--- src/rtl/spike_window_decoder.sv ---
// Windowed spike-rate readout: counts spikes per neuron over WINDOW cycles and
// presents counts plus a winner index through a valid/ready handshake.
module spike_window_decoder #(
  parameter int unsigned WINDOW = 16,
  parameter int unsigned CNT_W  = 5
) (
  input  logic             clk,
  input  logic             reset,
  input  logic             enable,
  input  logic             spike_1,
  input  logic             spike_2,
  input  logic             spike_3,
  input  logic             spike_output,
  input  logic             result_ready,
  output logic             result_valid,
  output logic [CNT_W-1:0] count_1,
  output logic [CNT_W-1:0] count_2,
  output logic [CNT_W-1:0] count_3,
  output logic [CNT_W-1:0] count_out,
  output logic [1:0]       winner,
  output logic             saturated,
  output logic             result_missed,
  output logic             busy
);

  localparam logic [CNT_W-1:0] CntMax  = '1;
  localparam logic [CNT_W-1:0] CntOne  = CNT_W'(1);
  localparam logic [7:0]       WinLast = 8'(WINDOW - 1);

  typedef enum logic [1:0] {StIdle, StCount, StReport} state_e;

  state_e                  state_q, state_d;
  logic [7:0]              win_q, win_d;
  logic [3:0][CNT_W-1:0]   acc_q, acc_d, acc_inc;
  logic                    sat_q, sat_d, sat_inc;
  logic                    miss_q, miss_d;
  logic                    load;
  logic [1:0]              win_idx;
  logic [3:0]              spk;

  assign spk = {spike_output, spike_3, spike_2, spike_1};

  // Accumulators after this cycle's spikes, saturating at CntMax.
  always_comb begin
    sat_inc = sat_q;
    for (int i = 0; i < 4; i++) begin
      acc_inc[i] = (spk[i] && (acc_q[i] != CntMax)) ? acc_q[i] + CntOne : acc_q[i];
      if (acc_inc[i] == CntMax) sat_inc = 1'b1;
    end
  end

  // Strictly greatest input count wins; ties resolve to the lowest index.
  always_comb begin
    win_idx = 2'd0;
    if (acc_inc[0] != '0 && acc_inc[0] >= acc_inc[1] && acc_inc[0] >= acc_inc[2]) begin
      win_idx = 2'd1;
    end else if (acc_inc[1] != '0 && acc_inc[1] >= acc_inc[2]) begin
      win_idx = 2'd2;
    end else if (acc_inc[2] != '0) begin
      win_idx = 2'd3;
    end
  end

  always_comb begin
    state_d = state_q;
    win_d   = win_q;
    acc_d   = acc_q;
    sat_d   = sat_q;
    miss_d  = miss_q;
    load    = 1'b0;
    unique case (state_q)
      StIdle: begin
        acc_d = '0;
        win_d = '0;
        sat_d = 1'b0;
        if (enable) state_d = StCount;
      end
      StCount: begin
        acc_d = acc_inc;
        sat_d = sat_inc;
        win_d = win_q + 8'd1;
        if (win_q == WinLast) begin
          load    = 1'b1;
          state_d = StReport;
          acc_d   = '0;
          win_d   = '0;
          sat_d   = 1'b0;
          miss_d  = 1'b0;
        end
      end
      StReport: begin
        // Spikes here are dropped; flag them for the next window's result.
        if (|spk) miss_d = 1'b1;
        if (result_ready) state_d = enable ? StCount : StIdle;
      end
      default: state_d = StIdle;
    endcase
  end

  always_ff @(posedge clk or negedge reset) begin
    if (!reset) begin
      state_q       <= StIdle;
      win_q         <= '0;
      acc_q         <= '0;
      sat_q         <= 1'b0;
      miss_q        <= 1'b0;
      count_1       <= '0;
      count_2       <= '0;
      count_3       <= '0;
      count_out     <= '0;
      winner        <= '0;
      saturated     <= 1'b0;
      result_missed <= 1'b0;
    end else begin
      state_q <= state_d;
      win_q   <= win_d;
      acc_q   <= acc_d;
      sat_q   <= sat_d;
      miss_q  <= miss_d;
      if (load) begin
        count_1       <= acc_inc[0];
        count_2       <= acc_inc[1];
        count_3       <= acc_inc[2];
        count_out     <= acc_inc[3];
        winner        <= win_idx;
        saturated     <= sat_inc;
        result_missed <= miss_q;
      end
    end
  end

  assign result_valid = (state_q == StReport);
  assign busy         = (state_q == StCount);

endmodule

--- config.mk ---
export PLATFORM = ihp-sg13g2
export DESIGN_NAME = spike_window_decoder
export DESIGN_NICKNAME = d
export VERILOG_FILES = /design/src/rtl/spike_window_decoder.sv
export SDC_FILE = /design/constraint.sdc
export NUM_CORES = 1
export LEC_CHECK = 0
export BUFFER_PORTS_ARGS = -buffer_cell sg13g2_buf_4
export CAP_MARGIN = 10
export CORE_ASPECT_RATIO = 1.25
export CORE_UTILIZATION = 23
export CTS_CLUSTER_DIAMETER = 50
export CTS_CLUSTER_SIZE = 8
export DETAILED_ROUTE_END_ITERATION = 10
export PLACE_DENSITY_LB_ADDON = 0.2
export SETUP_SLACK_MARGIN = 0.4
export SLEW_MARGIN = 40
export SYNTH_ARGS = -nofsm -noshare
export SYNTH_HDL_FRONTEND = slang
export SYNTH_SLANG_ARGS = --single-unit
--- constraint.sdc ---
create_clock -name clk -period 1.8 [get_ports clk]
set_input_delay 0.36 -clock clk [delete_from_list [all_inputs] [get_ports clk]]
set_output_delay 0.36 -clock clk [all_outputs]
set_load 0.005 [all_outputs]
==> results of run 1 <==
-- final timing paths --
| kind | startpoint | to | cells past startpoint |
|---|---|---|---|
| max | spike_1 | winner[1] | 8 |
| min | miss_q | miss_q | 2 |
| max reg2reg | acc_q[12] | winner[1] | 7 |
| min reg2reg | miss_q | miss_q | 2 |
| max in group asynchronous | reset | acc_q[3] | 3 |
| min in group asynchronous | reset | win_q[0] | 1 |
-- power breakdown --
part	total [mW]	switching, mW	internal (mW)
Combinational	1.31	0.689	0.620
Clock	0.662	0.293	0.368
Sequential	2.50	0.265	2.24
Total	4.47	1.25	3.22
-- synthesized netlist by cell type --
library cell	count
and4_1	5
dfrbpq_1	56
mux2_1	4
nor2_1	21
a21o_1	13
buf_1	7
mux2_2	6
a21oi_1	34
and2_1	7
nand2_1	40
inv_1	17
and3_1	4
a221oi_1	2
nor2b_1	4
or2_1	4
o21ai_1	43
nor3_1	9
nor4_2	1
nand2b_1	7
xor2_1	2
nand4_1	6
buf_2	3
a22oi_1	12
nand3b_1	1
nand3_1	14
nor4_1	2
or3_1	1
-- cell usage in the layout (no fill, tap or decap), drive strengths merged, types with 3 or more instances in the layout --
cell type / count
nand3: 14
a21oi: 34
nand2: 40
a21o: 13
or2: 4
nand2b: 7
nor3: 9
nor2b: 4
a22oi: 12
and3: 4
o21ai: 43
mux2: 10
and4: 5
inv: 17
nor2: 21
dfrbpq: 56
nor4: 3
buf: 77
nand4: 6
and2: 7
-- area by class of cell --
class | count | area [µm²]
Timing Repair Buffer | 68 | 782
Sequential cell | 56 | 2750
Clock buffer | 9 | 212
Fill cell | 1550 | 16200
Inverter | 17 | 92.5
Multi-Input combinational cell | 242 | 2420
-- flip-flops by register name, indices dropped and copies added (netlist names) --
register and flops:
acc_q 20, count_1 5, count_2 5, count_3 5, count_out 5, miss_q 1
result_missed 1, sat_q 1, saturated 1, state_q 2, win_q 8, winner 2
-- critical path, cell delays in order --
cell and delay (ns):
buf_4 0.08, and4_1 0.18, mux2_2 0.23, a22oi_1 0.12, nor2b_1 0.12, a22oi_1 0.10, and4_1 0.11, nor3_1 0.07
-- stage by stage --
stage | util [%] | area, µm² | hold WS (ns) | setup slack (ns)
3_3_place_gp | 26.3 | 5890 | 0.272 | 0.259
3_5_place_dp | 26.3 | 5890 | 0.278 | 0.255
2_1_floorplan | - | 5270 | 0.263 | 0.484
5_1_grt | 27.9 | 6250 | 0.307 | 0.389
6_report | 27.9 | 6250 | 0.285 | 0.477
4_1_cts | 27.3 | 6120 | 0.287 | 0.411
-- kinds of logic (layout without fill, tap and decap cells) --
| kind of cell | count (synthesis) | count (layout) | synth area share, % |
|---|---|---|---|
| and+or+nand+nor | 126 | 126 | 21.0 |
| xor gates and xnor gates | 2 | 2 | 0.551 |
| buffers and inverters | 27 | 94 | 3.24 |
| muxes | 10 | 10 | 3.65 |
| DFF | 56 | 56 | 52.1 |
| AOI/OAI and AO/OA | 104 | 104 | 19.4 |
-- routing by layer --
layer / up-vias / GRT usage, %
Metal2: 1175 / 12.0
Metal1: 1335 / -
Metal4: 0 / 0.0257
Metal5: - / 0
Metal3: 55 / 6.82
-- timing repair --
action / in CTS / in global routing
pin swaps: 1 / 7
setup buffers: 2 / 6
gates resized for setup: 0 / 21
setup endpoints to repair: 34 / 35
==> flow_metrics.tcl, run 1 <==
set metrics [dict create \
    dpl.cell_count 375 \
    setup.worst_path.end_class "register" \
    holdBufCountCts 0 \
    cap_viol_max_count 0 \
    area_growth_pct 18.7 \
    tap_cells 0 \
    drc 0 \
    wl_metal4_um 388 \
    synth_top_cell_by_area "dfrbpq_1" \
    portBuffers 33 \
    synth_cell_types 27 \
    hold_viol_final 0 \
    fin_crit_ns 1.32 \
    worst_slew_pin_slew_ns 0.265 \
    critPathMaxFanout 6 \
    fin_cells 392 \
    grt_pass1_vias 2586 \
    die-area_um2 34800 \
    ys_warn_count 1 \
    dieHeight_um 204 \
    synth-seq-cells 56 \
    fmax_mhz 756 \
    dr.pass1.iters 4 \
    grt-ovfl-total 0 \
    clock-sinks 56 \
    diodes 0 \
    worstPathArrival_ns 1.37 \
    power_density_nw_per_um2 715 \
    netlist_instances 325 \
    place_congestion 0.464 \
    clk_latency_ns 0.18 \
    viasPerCell 6.54 \
    drv_fanout 0 \
    synth.net_count 333 \
    rsz0062_at_grt "true" \
    tritoncts "done" \
    grt_first_pass_wirelength_um 17500 \
    dp_hpwl_um 8800 \
    clk_pin_slew_ns 0.03 \
    setup_viol 0 \
    pin_count 34 \
    crit_path_start_kind "primary input" \
    cts.htree.levels 3 \
    rows 44 \
    fin_nets 402 \
    seq_area_frac_synth_pct 52.1 \
    synth_top_area_share_pct 52.1 \
    wl_metal3_um 4790 \
    netlist_area_um2 5270 \
    finalWirelength_um 11300 \
    drt_iter0_drc 125 \
    top_layer "Metal4" \
    clk_path_buf_depth 2 \
    cts-buffers-inserted 9 \
    min_path_type "register to register" \
    status "finished, final reports clean" \
    cts-root-buf "buf_8" \
    fin_tns_setup_ns 0 \
    drive_above_1_share_pct 19.4 \
    syn_avg_cell_area_um2 16.2 \
    finalCritPeriodShare_pct 73.5 \
    antenna_found_initial 0 \
    critical_path_class "primary input to register" \
    p_leak_nw 1030 \
    wire_per_inst_um 28.9 \
    ir_drop_v 0.00562 \
    grt_usage_pct 4.58 \
    vias 2565 \
    die_w_um 170 \
    ant_nets 0 \
    total_power_mw 4.47 \
    fp.coreArea_um2 22400 \
    drv_slew 0 \
    floorplan.initialDensity_pct 23.5 \
    wl_metal2_um 6150 \
    grt_max_degree 9 \
    yosys-top-cells-area "dfrbpq_1 (52%), o21ai_1 (7.4%), a21oi_1 (5.9%)" \
    crit_required_ns 1.85 \
    r2r_slack_ns 0.50 \
    clock_skew_ns 0.00309 \
    relSlewSlack_pct 89.5 \
]
No activity file was read; power rests on OpenSTA's default activity.
==> run 2: changes to the inputs <==
clock period = 1.1 ns   (was 1.8 ns; I/O delays follow)
==> run 2 against run 1 <==
The flow now finishes with violations (setup timing). Setup slack worse by 0.60 ns. Final cell count is 41% higher. Sequential share of layout area decreased by 10 points. First-iteration DRC count stayed put. Clock power increased by 81%. Register-to-register slack got worse by 0.63 ns. Count of clock-buffer cells in the layout up 7. Sequential cell count is the same. Wire length increased by 16%. Total power is 100% higher. Combinational power increased to 2.9 times the previous value. Design area increased by 34%. Critical path type is now register to register. Highest routed layer unchanged.
==> flow_metrics.tcl, run 2 (synthesis gave the netlist of run 1 again) <==
set metrics [dict create \
    status "finished, violations left" \
    violations "setup timing" \
    dpl.cell_count 476 \
    drt_iter0_drc 125 \
    p_leak_nw 927 \
    floorplan.initialDensity_pct 23.5 \
    r2r-end "winner[0]" \
    drv_slew 0 \
    p_seq_share_pct 44.8 \
    wire_per_inst_um 23.9 \
    fin_crit_ns 1.23 \
    final_area_um2 8360 \
    cts-buffers-inserted 9 \
    ir_drop_v 0.0138 \
    clk_pin_slew_ns 0.04 \
    fillCellCount 1509 \
    tap_cells 0 \
    relSlewSlack_pct 90.3 \
    crit_required_ns 1.15 \
    fp.coreArea_um2 22400 \
    reg2reg_depth 10 \
    ant_nets 0 \
    swShare_pct 27.5 \
    critical_path_class "register to register" \
    crit_path_start_kind "register" \
    clk_path_buf_depth 2 \
    drive_above_1_share_pct 32.1 \
    cap_viol_max_count 0 \
    power.internal_mw 6.58 \
    final_cell_mix "buf_1 (148), buf_8 (49), o21ai_1 (43)" \
    hold_viol_final 0 \
    grt_pass1_vias 3066 \
    setup_viol 28 \
    grt_max_degree 9 \
    combPwrFrac_pct 42.0 \
    drv_fanout 0 \
    final_common_cell "buf_1" \
    dp_hpwl_um 9780 \
    grt_first_pass_wirelength_um 20100 \
    power_density_nw_per_um2 1080 \
    finalWirelength_um 13200 \
    largest_reg_flops 20 \
    pin_count 34 \
    clockPowerShare_pct 13.2 \
    die-area_um2 34800 \
    dr.pass1.iters 4 \
    final_util_pct 37.3 \
    clk_latency_ns 0.18 \
    setup.worst_path.end_class "register" \
    dieHeight_um 204 \
    min_to "state_q[1]" \
    finalCritPeriodShare_pct 112 \
    drc 0 \
    r2r_slack_ns -0.13 \
    min_path_type "primary input to register" \
    vias 3052 \
    cts.htree.levels 3 \
    place_congestion 0.474 \
    worstPathArrival_ns 1.28 \
    min_from "result_ready" \
    dpl_cell_area_um2 6780 \
    portBuffers 33 \
    fin_nets 554 \
    grt-ovfl-total 0 \
    critPathMaxFanout 4 \
    p_sw_mw 2.50 \
    min_path_cells 2 \
    clock_skew_ns 0.00626 \
    grt_usage_pct 5.18 \
    fin_tns_setup_ns -0.984 \
    r2r_start "acc_q[2]" \
    antenna_found_initial 0 \
    largest-register "acc_q" \
    viasPerCell 5.54 \
    area_growth_pct 58.8 \
    holdBufCountCts 0 \
    fmax_mhz 815 \
    reg_top3 "acc_q: 20 flops, win_q: 8 flops" \
    tritoncts "done" \
    cts-root-buf "buf_8" \
    worst_slew_pin_slew_ns 0.244 \
    clock-sinks 56 \
    fin_cells 551 \
    die_w_um 170 \
    diodes 0 \
    rows 44 \
    rsz0062_at_grt "true" \
    post-route-worst-setup-slack_ns -0.128 \
]
## run 2: worst max-delay path by stage
stage | from | endpoint | slack, ns | cells after the start
2_1_floorplan | spike_1 | winner[1] | -0.07 | 7
3_3_place_gp | spike_2 | winner[0] | -0.25 | 10
3_5_place_dp | spike_1 | winner[1] | -0.27 | 8
4_1_cts | acc_q[12] | winner[1] | -0.12 | 8
5_1_grt | acc_q[12] | winner[0] | -0.21 | 9
6_report | acc_q[2] | winner[0] | -0.13 | 10
## run 2: per-layer routing
metal	vias up	wire [µm]	track usage [%]
Metal3	50	5460	7.84
Metal4	0	246	0
Metal5	-	0	0
Metal1	1651	-	-
Metal2	1351	7460	13.4
## run 2: worst max-delay path, cell delays in order (launching register included)
cell and delay, ns:
dfrbpq_2 0.20, buf_8 0.08, and4_1 0.14, o21ai_1 0.06, buf_2 0.11, a22oi_1 0.09, a21oi_1 0.05, a22oi_1 0.12
buf_1 0.09, nand3_1 0.08, a22oi_1 0.08
## run 2: layout make-up
type                            count  area (µm²)  area share [%]
Timing Repair Buffer              220        2630            31.4
Clock buffer                       16         263            3.15
Multi-Input combinational cell    242        2550            30.5
Sequential cell                    56        2810            33.5
Inverter                           17         112            1.34
## run 2: power by group through the flow
stage	sequential (mW)	combinational, mW	clock [mW]
2_1_floorplan	3.99	1.28	0
3_3_place_gp	3.97	2.81	0
3_5_place_dp	3.97	2.84	0
4_1_cts	4.03	3.36	1.24
5_1_grt	4.13	4.21	1.31
6_report	4.07	3.81	1.20
## run 2: through the flow
step,worst slack (ns),hold WS (ns),power (mW)
final,-0.128,0.207,9.07
after global routing,-0.214,0.202,9.64
after CTS,-0.119,0.185,8.63
after detailed placement,-0.271,0.278,6.81
after global placement,-0.253,0.274,6.78
after floorplan,-0.0734,0.263,5.27
## run 2: timing repair
| action | CTS | global route |
|---|---|---|
| gates resized for setup | 98 | 54 |
| setup buffers | 35 | 24 |
| pin swaps | 43 | 21 |
| setup endpoints to repair | 75 | 82 |
| cloned | 0 | 0 |
==> run 3: changes to the inputs <==
ABC_AREA = 1   (was default)
SETUP_SLACK_MARGIN = 0.5   (was 0.4)
==> run 3 against run 2 <==
The flow still finishes with violations (setup timing). Register-to-register slack got worse by 0.04 ns. Non-clock buffer count decreased by 21. Final cell count increased by 4.0%. Clock skew decreased by 0.0034 ns. Fmax decreased by 3.1%. Largest cell class unchanged. Setup slack got worse by 0.039 ns. Core utilization decreased by 1.3 points. Wire length decreased by 8.6%. Largest power group unchanged. Critical endpoint is now saturated. Die area increased by 1.1%. Highest routed layer unchanged. Critical path depth decreased by 1.
==> flow_metrics.tcl, run 3 <==
set metrics [dict create \
    status "finished, violations left" \
    violations "setup timing" \
    viasPerCell 5.21 \
    timing.hold.ws_ns 0.251 \
    crit_required_ns 1.16 \
    ant_nets 0 \
    r2r-end "saturated" \
    ys_top_cells_by_count "nand2_1 (86), dfrbpq_1 (56), inv_1 (47), o21ai_1 (45)" \
    clock-sinks 56 \
    cpPeakStageDelay_ns 0.20 \
    tritoncts "done" \
    worstPathArrival_ns 1.33 \
    floorplan.initialDensity_pct 23.6 \
    dr.pass1.iters 4 \
    power_density_nw_per_um2 1180 \
    crit_path_start_kind "register" \
    cts.htree.levels 3 \
    final_cell_mix "buf_1 (142), nand2_1 (56), o21ai_1 (45)" \
    die_w_um 171 \
    clk_pin_slew_ns 0.03 \
    fmax_mhz 790 \
    area_growth_pct 52.1 \
    fin_crit_ns 1.27 \
    hold_viol_final 0 \
    portBuffers 33 \
    cts-buffers-inserted 9 \
    tap_cells 0 \
    diodes 0 \
    drive_above_1_share_pct 31.6 \
    drc 0 \
    rsz0062_at_grt "true" \
    critPathMaxFanout 4 \
    clk_path_buf_depth 2 \
    clock_skew_ns 0.00285 \
    setup_viol 52 \
    relSlewSlack_pct 91.0 \
    finalCritPeriodShare_pct 115 \
    fin_cells 573 \
    fillCellCount 1504 \
    dpl.cell_count 508 \
    drt_iter0_drc 119 \
    fp.coreArea_um2 22600 \
    synth-seq-cells 56 \
    place_congestion 0.466 \
    post-route-worst-setup-slack_ns -0.167 \
    dp_hpwl_um 9200 \
    largest_reg_flops 20 \
    slowest_stage "mux2_1" \
    worstPathCellList "inv_2 > nor3_2 > inv_2 > nor3_2 > inv_2 > nor4_2 > nor2_2 > nor3_2 > mux2_1" \
    rows 44 \
    yosys-top-cells-area "dfrbpq_1 (51%), nand2_1 (12%), o21ai_1 (7.6%)" \
    reg_top3 "acc_q: 20 flops, win_q: 8 flops" \
    vias 2983 \
    die-area_um2 35200 \
    synth_top_flop_cell "dfrbpq_1" \
    synth_cell_types 29 \
    grt_first_pass_wirelength_um 19600 \
    grt_usage_pct 4.87 \
    netlist_area_um2 5340 \
    grt_pass1_vias 3196 \
    crit_buf_inv 3 \
    min_path_type "primary input to asynchronous set/reset pin" \
    ys_warn_count 1 \
    synth.net_count 375 \
    finalWirelength_um 12000 \
    cts-root-buf "buf_8" \
    synth_top_cell_by_area "dfrbpq_1" \
    pin_count 34 \
    crit_cells 9 \
    synth_top_area_share_pct 51.4 \
    cap_viol_max_count 0 \
    antenna_found_initial 0 \
    grt-ovfl-total 0 \
    ir_drop_v 0.0249 \
    crit_family "simple AND/OR/NAND/NOR gates" \
    setup.worst_path.end_class "register" \
    wire_per_inst_um 21.0 \
    netlist_instances 367 \
    worst_slew_pin_slew_ns 0.226 \
    drv_fanout 0 \
    reg2reg_depth 9 \
    seq_area_frac_synth_pct 51.4 \
    p_leak_nw 954 \
    r2r_start "win_q[1]" \
    yosysMostFrequentCell "nand2_1" \
    final_common_cell "buf_1" \
    critical_path_class "register to register" \
    drv_slew 0 \
    grt_max_degree 9 \
    syn_avg_cell_area_um2 14.6 \
    largest-register "acc_q" \
    r2r_slack_ns -0.17 \
    dieHeight_um 205 \
    fin_nets 576 \
    holdBufCountCts 0 \
    clk_latency_ns 0.18 \
]
run 3: cell count changes after synthesis, moves of 6 or more:
cell,change
inv_1,+30
a21oi_1,-10
nand2_1,+46
a21o_1,-13
nand2_2,+7
mux2_2,-6
run 3: repair_timing:
item	in CTS	in global routing
pin swaps	13	11
setup endpoints to repair	82	85
resized for setup	97	16
gates cloned	0	0
setup buffers	42	7
run 3: worst reg2reg max path: cells and delay by family, from the launching register on:
kind | cells | stage delay [ns]
buf+inv | 3 | 0.13
flops | 1 | 0.18
simple gates | 5 | 0.64
mux | 1 | 0.20
run 3: area by class of cell:
| class | instances | area [µm²] | share of cell area [%] |
|---|---|---|---|
| repair buffers | 199 | 2330 | 28.7 |
| inverters | 51 | 321 | 3.95 |
| multi-input cells | 251 | 2420 | 29.8 |
| flip-flops and latches | 56 | 2790 | 34.4 |
| clock buffers | 16 | 263 | 3.24 |
run 3: layer usage:
layer / routed length [µm] / part of all wire, % / global-route usage, % / vias to the layer above
Metal1: - / - / - / 1647
Metal2: 6690 / 56 / 12.3 / 1309
Metal3: 5210 / 43 / 7.63 / 27
Metal4: 135 / 1.1 / 0 / 0
Metal5: 0 / 0 / 0 / -
run 3: cell families (layout without fill, tap and decap cells):
family,count (synthesis),count (layout),synth area share [%]
DFF,56,56,51.4
muxes,6,6,2.04
xor gates and xnor gates,2,2,0.544
buffers and inverters,60,266,6.83
and+or+nand+nor,165,165,25.5
AOI/OAI and AO/OA,78,78,13.7
run 3: through the flow:
stage | cell area (µm²) | setup slack (ns) | utilization [%] | TNS [ns] | total power, mW
after floorplan | 5550 | -0.0643 | - | -0.242 | 5.74
after global placement | 6810 | -0.189 | 30.1 | -4.34 | 7.23
after detailed placement | 6810 | -0.237 | 30.1 | -4.74 | 7.23
after CTS | 8010 | -0.154 | 35.4 | -4.27 | 9.57
after global routing | 8120 | -0.300 | 36.0 | -11.28 | 10.2
final | 8120 | -0.167 | 36.0 | -5.22 | 9.57
run 3: worst max-delay path by stage:
| stage | from | to | slack [ns] |
|---|---|---|---|
| 6_report | win_q[1] | saturated | -0.17 |
| 5_1_grt | win_q[1] | count_2[3] | -0.30 |
| 4_1_cts | acc_q[0] | winner[0] | -0.15 |
| 3_5_place_dp | spike_3 | winner[0] | -0.24 |
| 3_3_place_gp | spike_3 | winner[0] | -0.19 |
| 2_1_floorplan | acc_q[1] | winner[0] | -0.06 |
run 3: report_power, final:
group,switching [mW],internal [mW],total (mW)
Sequential,0.316,3.90,4.21
Clock,0.519,0.675,1.19
Combinational,1.83,2.33,4.16
